`src/rtl/cmp_stream_stats_pkg.sv`:
```
// Shared definitions for the compare-stream statistics block.
package cmp_stream_stats_pkg;

    localparam int DATA_W_DEF = 4;
    localparam int CNT_W_DEF  = 4;

    // Running minimum starts at the largest representable sample.
    localparam logic [DATA_W_DEF-1:0] MIN_INIT = '1;

    typedef enum logic [1:0] {
        ST_IDLE  = 2'd0,
        ST_ACCUM = 2'd1,
        ST_DONE  = 2'd2
    } state_e;

endpackage

```
`src/rtl/cmp_stream_stats_mag_compare.sv`:
```
// Combinational unsigned magnitude compare: lt = a < b, eq = a == b.
module mag_compare #(
    parameter int W = 4
) (
    input  logic [W-1:0] a,
    input  logic [W-1:0] b,
    output logic         lt,
    output logic         eq
);

    // Both operands are treated as plain unsigned values of the same width.
    always_comb begin
        lt = (a < b);
        eq = (a == b);
    end

endmodule

```
`src/rtl/cmp_stream_stats.sv`:
```
// Burst statistics: running min, running max and count of samples below a
// threshold, collected over a length-prefixed valid/ready sample burst.
module cmp_stream_stats
    import cmp_stream_stats_pkg::*;
#(
    parameter int DATA_W = DATA_W_DEF,
    parameter int CNT_W  = CNT_W_DEF
) (
    input  logic              clk,
    input  logic              rst_n,
    input  logic              start,
    input  logic [CNT_W-1:0]  len,
    input  logic [DATA_W-1:0] thresh,
    input  logic [DATA_W-1:0] in_data,
    input  logic              in_valid,
    output logic              in_ready,
    output logic [DATA_W-1:0] out_min,
    output logic [DATA_W-1:0] out_max,
    output logic [CNT_W-1:0]  out_below,
    output logic              out_valid,
    input  logic              out_ready,
    output logic              busy
);

    localparam logic [DATA_W-1:0] MIN_PRESET = {DATA_W{1'b1}};

    state_e            state_q, state_d;
    logic [DATA_W-1:0] thresh_q, thresh_d;
    logic [CNT_W-1:0]  rem_q, rem_d;
    logic [DATA_W-1:0] min_q, min_d;
    logic [DATA_W-1:0] max_q, max_d;
    logic [CNT_W-1:0]  below_q, below_d;
    logic              in_ready_q, in_ready_d;
    logic              out_valid_q, out_valid_d;
    logic              busy_q, busy_d;

    logic lt_min, eq_min, lt_max, eq_max, lt_thr, eq_thr;
    logic accept;

    // sample < min
    mag_compare #(.W(DATA_W)) u_cmp_min (
        .a  (in_data),
        .b  (min_q),
        .lt (lt_min),
        .eq (eq_min)
    );

    // max < sample
    mag_compare #(.W(DATA_W)) u_cmp_max (
        .a  (max_q),
        .b  (in_data),
        .lt (lt_max),
        .eq (eq_max)
    );

    // sample < latched threshold
    mag_compare #(.W(DATA_W)) u_cmp_thr (
        .a  (in_data),
        .b  (thresh_q),
        .lt (lt_thr),
        .eq (eq_thr)
    );

    // Equality carries no information here: strict less-than drives every update.
    logic unused_eq;
    assign unused_eq = eq_min ^ eq_max ^ eq_thr;

    assign accept = in_valid && in_ready_q;

    // Next-state and next-output computation for the IDLE/ACCUM/DONE sequence.
    always_comb begin
        state_d     = state_q;
        thresh_d    = thresh_q;
        rem_d       = rem_q;
        min_d       = min_q;
        max_d       = max_q;
        below_d     = below_q;
        in_ready_d  = in_ready_q;
        out_valid_d = out_valid_q;
        busy_d      = busy_q;
        case (state_q)
            ST_IDLE: begin
                if (start) begin
                    thresh_d = thresh;
                    rem_d    = len;
                    min_d    = MIN_PRESET;
                    max_d    = '0;
                    below_d  = '0;
                    busy_d   = 1'b1;
                    if (len != '0) begin
                        state_d    = ST_ACCUM;
                        in_ready_d = 1'b1;
                    end else begin
                        state_d     = ST_DONE;
                        out_valid_d = 1'b1;
                    end
                end
            end
            ST_ACCUM: begin
                if (accept) begin
                    if (lt_min) min_d = in_data;
                    if (lt_max) max_d = in_data;
                    if (lt_thr) below_d = below_q + 1'b1;
                    rem_d = rem_q - 1'b1;
                    if (rem_q == CNT_W'(1)) begin
                        state_d     = ST_DONE;
                        in_ready_d  = 1'b0;
                        out_valid_d = 1'b1;
                    end
                end
            end
            ST_DONE: begin
                // A start here is ignored; only the result handshake matters.
                if (out_ready) begin
                    state_d     = ST_IDLE;
                    out_valid_d = 1'b0;
                    busy_d      = 1'b0;
                end
            end
            default: begin
                state_d     = ST_IDLE;
                in_ready_d  = 1'b0;
                out_valid_d = 1'b0;
                busy_d      = 1'b0;
            end
        endcase
    end

    // State and all outputs registered; async reset aborts any burst in flight.
    always_ff @(posedge clk or negedge rst_n) begin
        if (!rst_n) begin
            state_q     <= ST_IDLE;
            thresh_q    <= '0;
            rem_q       <= '0;
            min_q       <= MIN_PRESET;
            max_q       <= '0;
            below_q     <= '0;
            in_ready_q  <= 1'b0;
            out_valid_q <= 1'b0;
            busy_q      <= 1'b0;
        end else begin
            state_q     <= state_d;
            thresh_q    <= thresh_d;
            rem_q       <= rem_d;
            min_q       <= min_d;
            max_q       <= max_d;
            below_q     <= below_d;
            in_ready_q  <= in_ready_d;
            out_valid_q <= out_valid_d;
            busy_q      <= busy_d;
        end
    end

    assign in_ready  = in_ready_q;
    assign out_min   = min_q;
    assign out_max   = max_q;
    assign out_below = below_q;
    assign out_valid = out_valid_q;
    assign busy      = busy_q;

endmodule

```
`config.mk`:
```
export PLATFORM = asap7
export DESIGN_NAME = cmp_stream_stats
export DESIGN_NICKNAME = d
export VERILOG_FILES = /design/src/rtl/cmp_stream_stats_pkg.sv /design/src/rtl/cmp_stream_stats_mag_compare.sv /design/src/rtl/cmp_stream_stats.sv
export SDC_FILE = /design/constraint.sdc
export NUM_CORES = 1
export LEC_CHECK = 0
export ABC_AREA = 1
export BUFFER_PORTS_ARGS = -buffer_cell BUFx4_ASAP7_75t_R
export CORE_UTILIZATION = 45
export CORNER = TC
export CTS_CLUSTER_DIAMETER = 25
export CTS_CLUSTER_SIZE = 14
export DETAILED_ROUTE_END_ITERATION = 12
export GPL_ROUTABILITY_DRIVEN = 0
export PLACE_DENSITY = 0.74
export SLEW_MARGIN = 40
export SYNTH_ARGS = -nofsm -noshare
export SYNTH_HDL_FRONTEND = slang
export SYNTH_SLANG_ARGS = --single-unit
```
`constraint.sdc`:
```
# times in ps, capacitances in fF
create_clock -name clk -period 280 [get_ports clk]
set_input_delay 84 -clock clk [delete_from_list [all_inputs] [get_ports clk]]
set_output_delay 84 -clock clk [all_outputs]
set_load 2 [all_outputs]
```
==> out/qor.txt, run 1 <==
Endpoints failing hold: 0
Worst stage delay on the critical path: 84 ps
Max Buffers Root-to-Sink: 2
Reg clk slew, reported paths: 43 ps
Setup bufs post-CTS: 2
Netlist cell types: 26
Placed cells: 339
Routed vias/inst: 5.717
Critical path endpoint category: output pin
Initial Utilization: 45.75%
Detail Route Antenna Nets: 0
Hold Buf Count CTS: 0
Pin slew with the least headroom to its limit: 66.48 ps
Sink Count: 25
Crit path DAT: 190 ps
CP top delay family: flip-flops
Setup TNS: 0 ps
CP max stage cell: DFFASRHQNx1
Rows: 29
Drt first pass iters: 2
Most frequent cells in the layout: NAND2x1, BUFx4, INVx1
DRT iter0 DRCs: 19
Yosys warns: 1
Overflow after GRT: 0
Layout Skew: 4.638 ps
Register area share after synthesis: 33.56%
Crit-path cells: INVx1 > BUFx4
Startpoint Class: flip-flop
Vias in the first global route: 1879
GR Util All Layers: 6.624%
Worst skew pair latency: 50 ps
Status: complete, no violations
Area of the core: 61.73 um2
Num CTS Buffers: 3
CTS tree: built
Mean post-synth cell area: 0.1255 um2
Routed WL: 499 um
Final Max Tran Viols: 0
IO Port Bufs: 31
Tcrit/Tclk final: 97.69%
Final setup violating endpoints: 0
Crit path max fanout: 4
DR WL M3: 246 um
Die area: 98.45 um2
Fin cells: 346
Die height: 9.922 um
Synthesis-to-finish area growth: 22.10%
First-pass GRT wire length: 844 um
Fmax: 3656 MHz
Die W: 9.922 um
VDD IR max: 4.695 mV
WL M4: 38 um
Synth Instances: 225
H-tree levels: 1
Power density cells: 21660 nW/um2
WS Path Type: reg -> out
Share of layout cells above drive strength 1: 27.08%
Commonest non-fill, non-tap cell in the layout: NAND2x1
Final-stage net count: 306
Wl on M2: 199 um
CP bufs+invs: 2
Fin crit period: 273.5 ps
IO Pins: 32
Post-cts sizing count: 0
Max_cap viols: 0
Cell chosen for the clock root: BUFx2
RSZ-0062 raised after global routing: no
Type of the most critical hold path: in -> async
ANT cells: 0
DRC Markers: 0
Largest net degree at the start of global routing: 26
Leak: 23.39 nW
Mapped Area: 28.24 um2
Top sig layer: M5
Flops & latches, synth: 25
Fin util: 55.86%
Post-DP HPWL: 406.7 um
Worst path required time: 196 ps
Slew HR: 79.22%
Drt wl/cell: 1.442 um
Via Count: 1978
-- flip-flops by register name (all words and copies together), names as in the netlist --
register and flops:
out_valid 1, in_ready 1, out_min 4, busy 1, thresh_q 4, out_below 4
out_max 4, state_q 2, rem_q 4
-- kinds of logic (layout without fill, tap and decap cells) --
logic type,count (synthesis),in the layout,synth area share [%]
and+or+nand+nor,98,98,31.34
xor gates and xnor gates,13,13,7.383
buffers and inverters,40,79,8.931
DFF,25,25,33.56
AOI/OAI and AO/OA,48,48,18.64
other,1,25,0.1549
-- power breakdown --
group / internal [mW] / total [mW] / switching [mW]
logic: 0.225 / 0.487 / 0.263
registers: 0.162 / 0.213 / 0.0513
clock network: 0.0147 / 0.0466 / 0.0319
total: 0.401 / 0.747 / 0.346
-- cells in the mapped netlist (all sizes together) --
cell        n  area [um2]
AOI22       1      0.1458
AND2        5      0.4374
NOR2       25       2.245
OAI21      16       1.866
DFFASRHQN  25       9.477
NAND3       2      0.3208
AOI21      11       1.283
OR4         1      0.1021
AO21       12       1.064
NAND2      56       4.957
AND3        7      0.6124
XNOR2       7       1.123
BUF         8       1.006
XOR2        6      0.9623
INV        32       1.516
OR3         2      0.1750
TIEHI       1     0.04374
OA21        6      0.6124
OAI22       2      0.2916
-- worst paths after layout --
| check | from | end | slack, ps | cells past startpoint |
|---|---|---|---|---|
| setup / recovery | out_min[2] | out_min[2] | 6 | 2 |
| hold / removal | rst_n | rem_q[1] | 35 | 1 |
| setup reg to reg | state_q[1] | out_below[0] | 20 | 7 |
| hold reg to reg | busy | busy | 55 | 1 |
| max in group asynchronous | rst_n | out_min[2] | 200 | 1 |
| min in group clk | thresh[0] | thresh_q[0] | 53 | 2 |
-- worst reg2reg max path, delay by kind of cell, from the launching register on --
kind	cells	stage delay, ps
AO/OA/AOI/OAI	2	71
flip-flops	1	85
AND/OR/NAND/NOR	3	52
buffers and inverters	2	36
-- through the flow --
step | cell area, um2 | hold slack [ps] | total power [mW] | setup slack, ps
2_1_floorplan | 29.29 | 54.09 | 0.6157 | 7.262
3_3_place_gp | 33.93 | 56.78 | 0.6945 | 8.052
3_5_place_dp | 33.93 | 56.84 | 0.7005 | 6.698
4_1_cts | 34.39 | 35.25 | 0.7500 | 3.336
5_1_grt | 34.48 | 34.86 | 0.7806 | 0.3738
6_report | 34.48 | 35.47 | 0.7468 | 6.477
-- final cells by class --
| cell class | count | area (um2) |
|---|---|---|
| Fill cell | 356 | 27.25 |
| Multi-Input combinational cell | 159 | 16.20 |
| Inverter | 32 | 1.516 |
| Timing Repair Buffer | 43 | 4.214 |
| Tap cell | 58 | 1.691 |
| Tie cell | 25 | 1.094 |
| Clock buffer | 4 | 0.2916 |
| Sequential cell | 25 | 9.477 |
-- per-layer routing --
metal  up-vias  track usage [%]
M1         798                -
M2        1076            15.12
M3          84            13.40
M4          20            1.820
M5           0            1.855
M6           0                0
M7           -                0
(Power assumes the default switching activity.)
==> run 2, diff against run 1 <==
BUFFER_PORTS_ARGS = not set   (was -buffer_cell BUFx4_ASAP7_75t_R)
DONT_BUFFER_PORTS = 1   (was not set)
PLACE_DENSITY = 0.69   (was 0.74)
==> out/qor.txt, run 2 (synthesis gave the netlist of run 1 again) <==
Wl on M2: 185 um (-7.0%)
Top sig layer: M5
CP max stage cell: DFFASRHQNx1
CTS tree: built
RR Endpoint: out_min[2]
Leak: 18.68 nW (-20%)
DR WL M3: 224 um (-8.9%)
CP bufs+invs: 1 (-1)
CP top delay family: flip-flops
IO Pins: 32 (unchanged)
RSZ-0062 raised after global routing: no
Pin slew with the least headroom to its limit: 93.22 ps (+26.74 ps)
Final setup violating endpoints: 0 (unchanged)
Critical path endpoint category: output pin
WP depth: 1 (-1)
Worst skew pair latency: 50 ps (about the same)
Setup crit start: out_min[3]
Num CTS Buffers: 3 (unchanged)
Setup TNS: 0 ps (unchanged)
Max_cap viols: 0 (unchanged)
WS Path Type: reg -> out
GR Util All Layers: 6.274% (-0.35 points)
Area of the core: 61.73 um2 (unchanged)
Commonest non-fill, non-tap cell in the layout: NAND2x1
Crit path DAT: 173 ps (-16 ps)
DRC Markers: 0 (unchanged)
Most frequent cells in the layout: NAND2x1, INVx1, DFFASRHQNx1, TIEHIx1, NOR2x1
Routed vias/inst: 5.693 (-0.41%)
Max Buffers Root-to-Sink: 2 (unchanged)
WL M4: 46 um (+21%)
R2r worst-path depth: 7 (unchanged)
Fin crit period: 257.2 ps (-16.29 ps)
Setup crit end: out_min[3]
ANT cells: 0 (unchanged)
Startpoint Class: flip-flop
Vias in the first global route: 1727 (-8.1%)
First-pass GRT wire length: 785 um (-7.0%)
H-tree levels: 1 (unchanged)
Crit-path cells: INVx1
Initial Utilization: 45.75% (unchanged)
VDD IR max: 3.897 mV (-17%)
Largest net degree at the start of global routing: 23 (-12%)
Detail Route Antenna Nets: 0 (unchanged)
R2r startpoint: state_q[1]
Synthesis-to-finish area growth: 10.17%
Reg clk slew, reported paths: 41 ps (-2 ps)
Worst path required time: 196 ps (about the same)
Die area: 98.45 um2 (unchanged)
Power density cells: 22110 nW/um2 (+2.1%)
Crit path max fanout: 5 (+1)
Cell chosen for the clock root: BUFx2
Status: complete, no violations
DRT iter0 DRCs: 41 (+22)
Worst stage delay on the critical path: 88 ps (+4 ps)
Drt first pass iters: 2 (unchanged)
Slew HR: 70.87% (-8.4 points)
Die height: 9.922 um (unchanged)
Overflow after GRT: 0 (unchanged)
Routed WL: 480 um (-3.8%)
IO Port Bufs: 0 (-100%)
Share of layout cells above drive strength 1: 17.65% (-9.4 points)
Tcrit/Tclk final: 91.87% (-5.8 points)
Layout Skew: 4.859 ps (+0.2208 ps)
Type of the most critical hold path: in -> async
Post-cts sizing count: 0 (unchanged)
Die W: 9.922 um (unchanged)
Final Max Tran Viols: 0 (unchanged)
Final-stage net count: 273 (-11%)
Pwr Total: 688.0 uW (-7.9%)
R2R Setup Slk: 23 ps (+3 ps)
Fmax: 3887 MHz (+6.3%)
Sink Count: 25 (unchanged)
Drt wl/cell: 1.534 um (+6.3%)
Post-DP HPWL: 384 um (-5.6%)
Rows: 29 (unchanged)
Endpoints failing hold: 0 (unchanged)
Via Count: 1782 (-9.9%)
[run 2: changes by cell type in the layout (fill, tap and decap cells not counted)]
cell and change:
BUFx3 -4, BUFx2 +2, BUFx4 -31
[run 2: timing repair]
action,in CTS,in global routing
hold buffers,1,1
hold endpoints to repair,4,21
setup buffers,0,0
[run 2: final cells by class]
cell class                 count  area (um2)
sequential                    25       9.477
tie                           25       1.094
fill                         381       30.62
clock buffer                   4      0.2916
tap                           58       1.691
inverter                      32       1.516
multi-input combinational    159       16.20
timing repair buffer          10      0.8456
[run 2: routing by layer]
| metal | vias up | global-route usage (%) |
|---|---|---|
| M1 | 732 | - |
| M2 | 955 | 13.42 |
| M5 | 0 | 2.200 |
| M3 | 73 | 12.51 |
| M7 | - | 0 |
| M6 | 0 | 0 |
| M4 | 22 | 2.523 |
[run 2: worst min path at each step]
stage / startpoint / endpoint / slack [ps] / depth (start not counted)
final: rst_n / out_min[0] / 23 / 1
after global routing: rst_n / out_min[0] / 19 / 1
after CTS: rst_n / thresh_q[2] / 1 / 0
after detailed placement: busy / busy / 57 / 1
after global placement: busy / busy / 56 / 1
after floorplan: busy / busy / 54 / 1
[run 2: per-stage QoR]
step / setup WS, ps / cell area [um2] / hold WS, ps / cells / utilization [%]
2_1_floorplan: 7.262 / 29.29 / 54.09 / 249 / -
3_3_place_gp: 31.94 / 30.68 / 55.95 / 307 / 49.69
3_5_place_dp: 27.51 / 30.68 / 56.76 / 307 / 49.69
4_1_cts: 20.57 / 31.04 / 1.359 / 312 / 50.28
5_1_grt: 12.98 / 31.11 / 19.22 / 313 / 50.40
6_report: 22.76 / 31.11 / 23.04 / 313 / 50.40
[run 2: where the power goes]
part	total, mW	switching (mW)	internal [mW]
logic	0.423	0.242	0.181
registers	0.219	0.0572	0.162
clock network	0.0459	0.0312	0.0146
==> run 3, diff against run 2 <==
CORE_UTILIZATION = 63   (was 45)
PLACE_DENSITY = 0.88   (was 0.69)
clock period = 270 ps   (was 280 ps; I/O delays follow)
==> out/qor.txt, run 3 (synthesis gave the netlist of run 1 again) <==
Status: complete, no violations
Detail Route Antenna Nets: 0 (unchanged)
Drt wl/cell: 1.488 um (-2.9%)
DRC Markers: 0 (unchanged)
IO Port Bufs: 0 (unchanged)
GR Util All Layers: 7.595% (+1.3 points)
Final setup violating endpoints: 0 (unchanged)
Fmax: 3934 MHz
WS Path Type: reg -> reg
Crit path DAT: 293 ps (+119 ps)
Slew HR: 72.33% (+1.5 points)
Routed WL: 451 um (-6.0%)
VDD IR max: 4.526 mV (+16%)
H-tree levels: 1 (unchanged)
First-pass GRT wire length: 746 um (-5.0%)
Type of the most critical hold path: in -> async
Placed cells: 297 (-3.3%)
Layout Skew: 4.194 ps (-0.6651 ps)
Final instance area: 30.82 um2 (-0.94%)
Vias in the first global route: 1662 (-3.8%)
Critical path endpoint category: flip-flop
RSZ-0062 raised after global routing: no
Largest net degree at the start of global routing: 23 (unchanged)
Initial Utilization: 65.62% (+20 points)
Tcrit/Tclk final: 94.14%
Most frequent cells in the layout: NAND2x1, INVx1, DFFASRHQNx1, TIEHIx1, NOR2x1
CP bufs+invs: 1 (unchanged)
Reg clk slew, reported paths: 40 ps (about the same)
Pin slew with the least headroom to its limit: 88.55 ps (-4.674 ps)
Final Max Tran Viols: 0 (unchanged)
Setup slack at placement: 20.22 ps (-7.292 ps)
Max Buffers Root-to-Sink: 2 (unchanged)
Num CTS Buffers: 3 (unchanged)
Drt first pass iters: 2 (unchanged)
CP top delay family: flip-flops
Synthesis-to-finish area growth: 9.140%
ANT cells: 0 (unchanged)
R2r worst-path depth: 6 (-1)
Worst path required time: 308 ps (+112 ps)
Rows: 24 (-17%)
Pwr Total: 712.8 uW (+3.6%)
Setup TNS: 0 ps (unchanged)
CTS tree: built
Worst setup margin: 15.81 ps (-6.951 ps)
IO Pins: 32 (unchanged)
Worst skew pair latency: 49 ps (about the same)
Share of layout cells above drive strength 1: 17.65% (unchanged)
Final-stage net count: 273 (unchanged)
Worst stage delay on the critical path: 86 ps (-3 ps)
CP max stage cell: DFFASRHQNx1
Power density cells: 23130 nW/um2 (+4.6%)
Routed vias/inst: 5.987 (+5.2%)
Crit path max fanout: 8 (+3)
WP depth: 6 (+5)
Overflow after GRT: 0 (unchanged)
Most Crowded Layer GR: M2
Startpoint Class: flip-flop
Cell chosen for the clock root: BUFx2
GRT M3 Usage: 15.26% (+2.7 points)
Leak: 18.68 nW (unchanged)
Die area: 75.60 um2 (-23%)
Via Count: 1814 (+1.8%)
Max_cap viols: 0 (unchanged)
Endpoints failing hold: 0 (unchanged)
GRT M2 Usage: 15.71% (+2.3 points)
Fin cells: 303 (-3.2%)
Die height: 8.695 um (-12%)
Area of the core: 43.04 um2 (-30%)
Crit-path cells: NAND2x2 > NOR2x2 > AO21x2 > BUFx3 > NAND2x1 > OA21x2
Commonest non-fill, non-tap cell in the layout: NAND2x1
Fin crit period: 254.2 ps
Placed Area: 30.38 um2 (-0.95%)
DRT iter0 DRCs: 22 (-46%)
Die W: 8.695 um (-12%)
M4 usage: 3.133% (+0.61 points)
Sink Count: 25 (unchanged)
Post-DP HPWL: 369.2 um (-3.9%)
==> run 3: cell counts in the layout (fill, tap and decap cells not counted) <==
No cell type changed its count.
==> run 3: through the flow <==
stage	util [%]	hold WS (ps)
after floorplan	-	54.09
final	71.61	19.80
after global placement	70.60	56.32
after detailed placement	70.60	56.75
after global routing	71.61	17.36
after CTS	71.44	0.3605
==> run 3: path summary, 6_finish.rpt <==
path,startpoint,slack (ps),endpoint
worst max-delay path,state_q[1],16,rem_q[1]
worst min-delay path,rst_n,20,out_min[3]
worst max register to register,state_q[1],16,rem_q[1]
worst min register to register,busy,55,busy
max in group asynchronous,rst_n,210,thresh_q[3]
min in group clk,thresh[1],27,thresh_q[1]
==> run 3: metal layers <==
metal | vias up | wire (um)
M1 | 732 | -
M2 | 953 | 148
M3 | 109 | 225
M4 | 20 | 57
M5 | 0 | 20
M6 | 0 | 0
M7 | - | 0
==> run 3: repair_timing <==
| item | 4_1_cts | 5_1_grt |
|---|---|---|
| hold buffers | 1 | 1 |
| setup buffers | 0 | 0 |
| resized for setup | 0 | 0 |
| endpoints found under the hold margin | 4 | 21 |
==> run 3: report_power, final <==
| group | leakage, nW | internal, mW | switching (mW) |
|---|---|---|---|
| clock network | 0.273 | 0.0152 | 0.0314 |
| logic | 14.2 | 0.188 | 0.252 |
| registers | 4.16 | 0.168 | 0.0582 |
==> run 3: final cells by class <==
class	count	area, um2
Multi-Input combinational cell	159	16.20
Tie cell	25	1.094
Clock buffer	4	0.2916
Tap cell	48	1.400
Sequential cell	25	9.477
Inverter	32	1.516
Timing Repair Buffer	10	0.8456
Fill cell	253	12.22
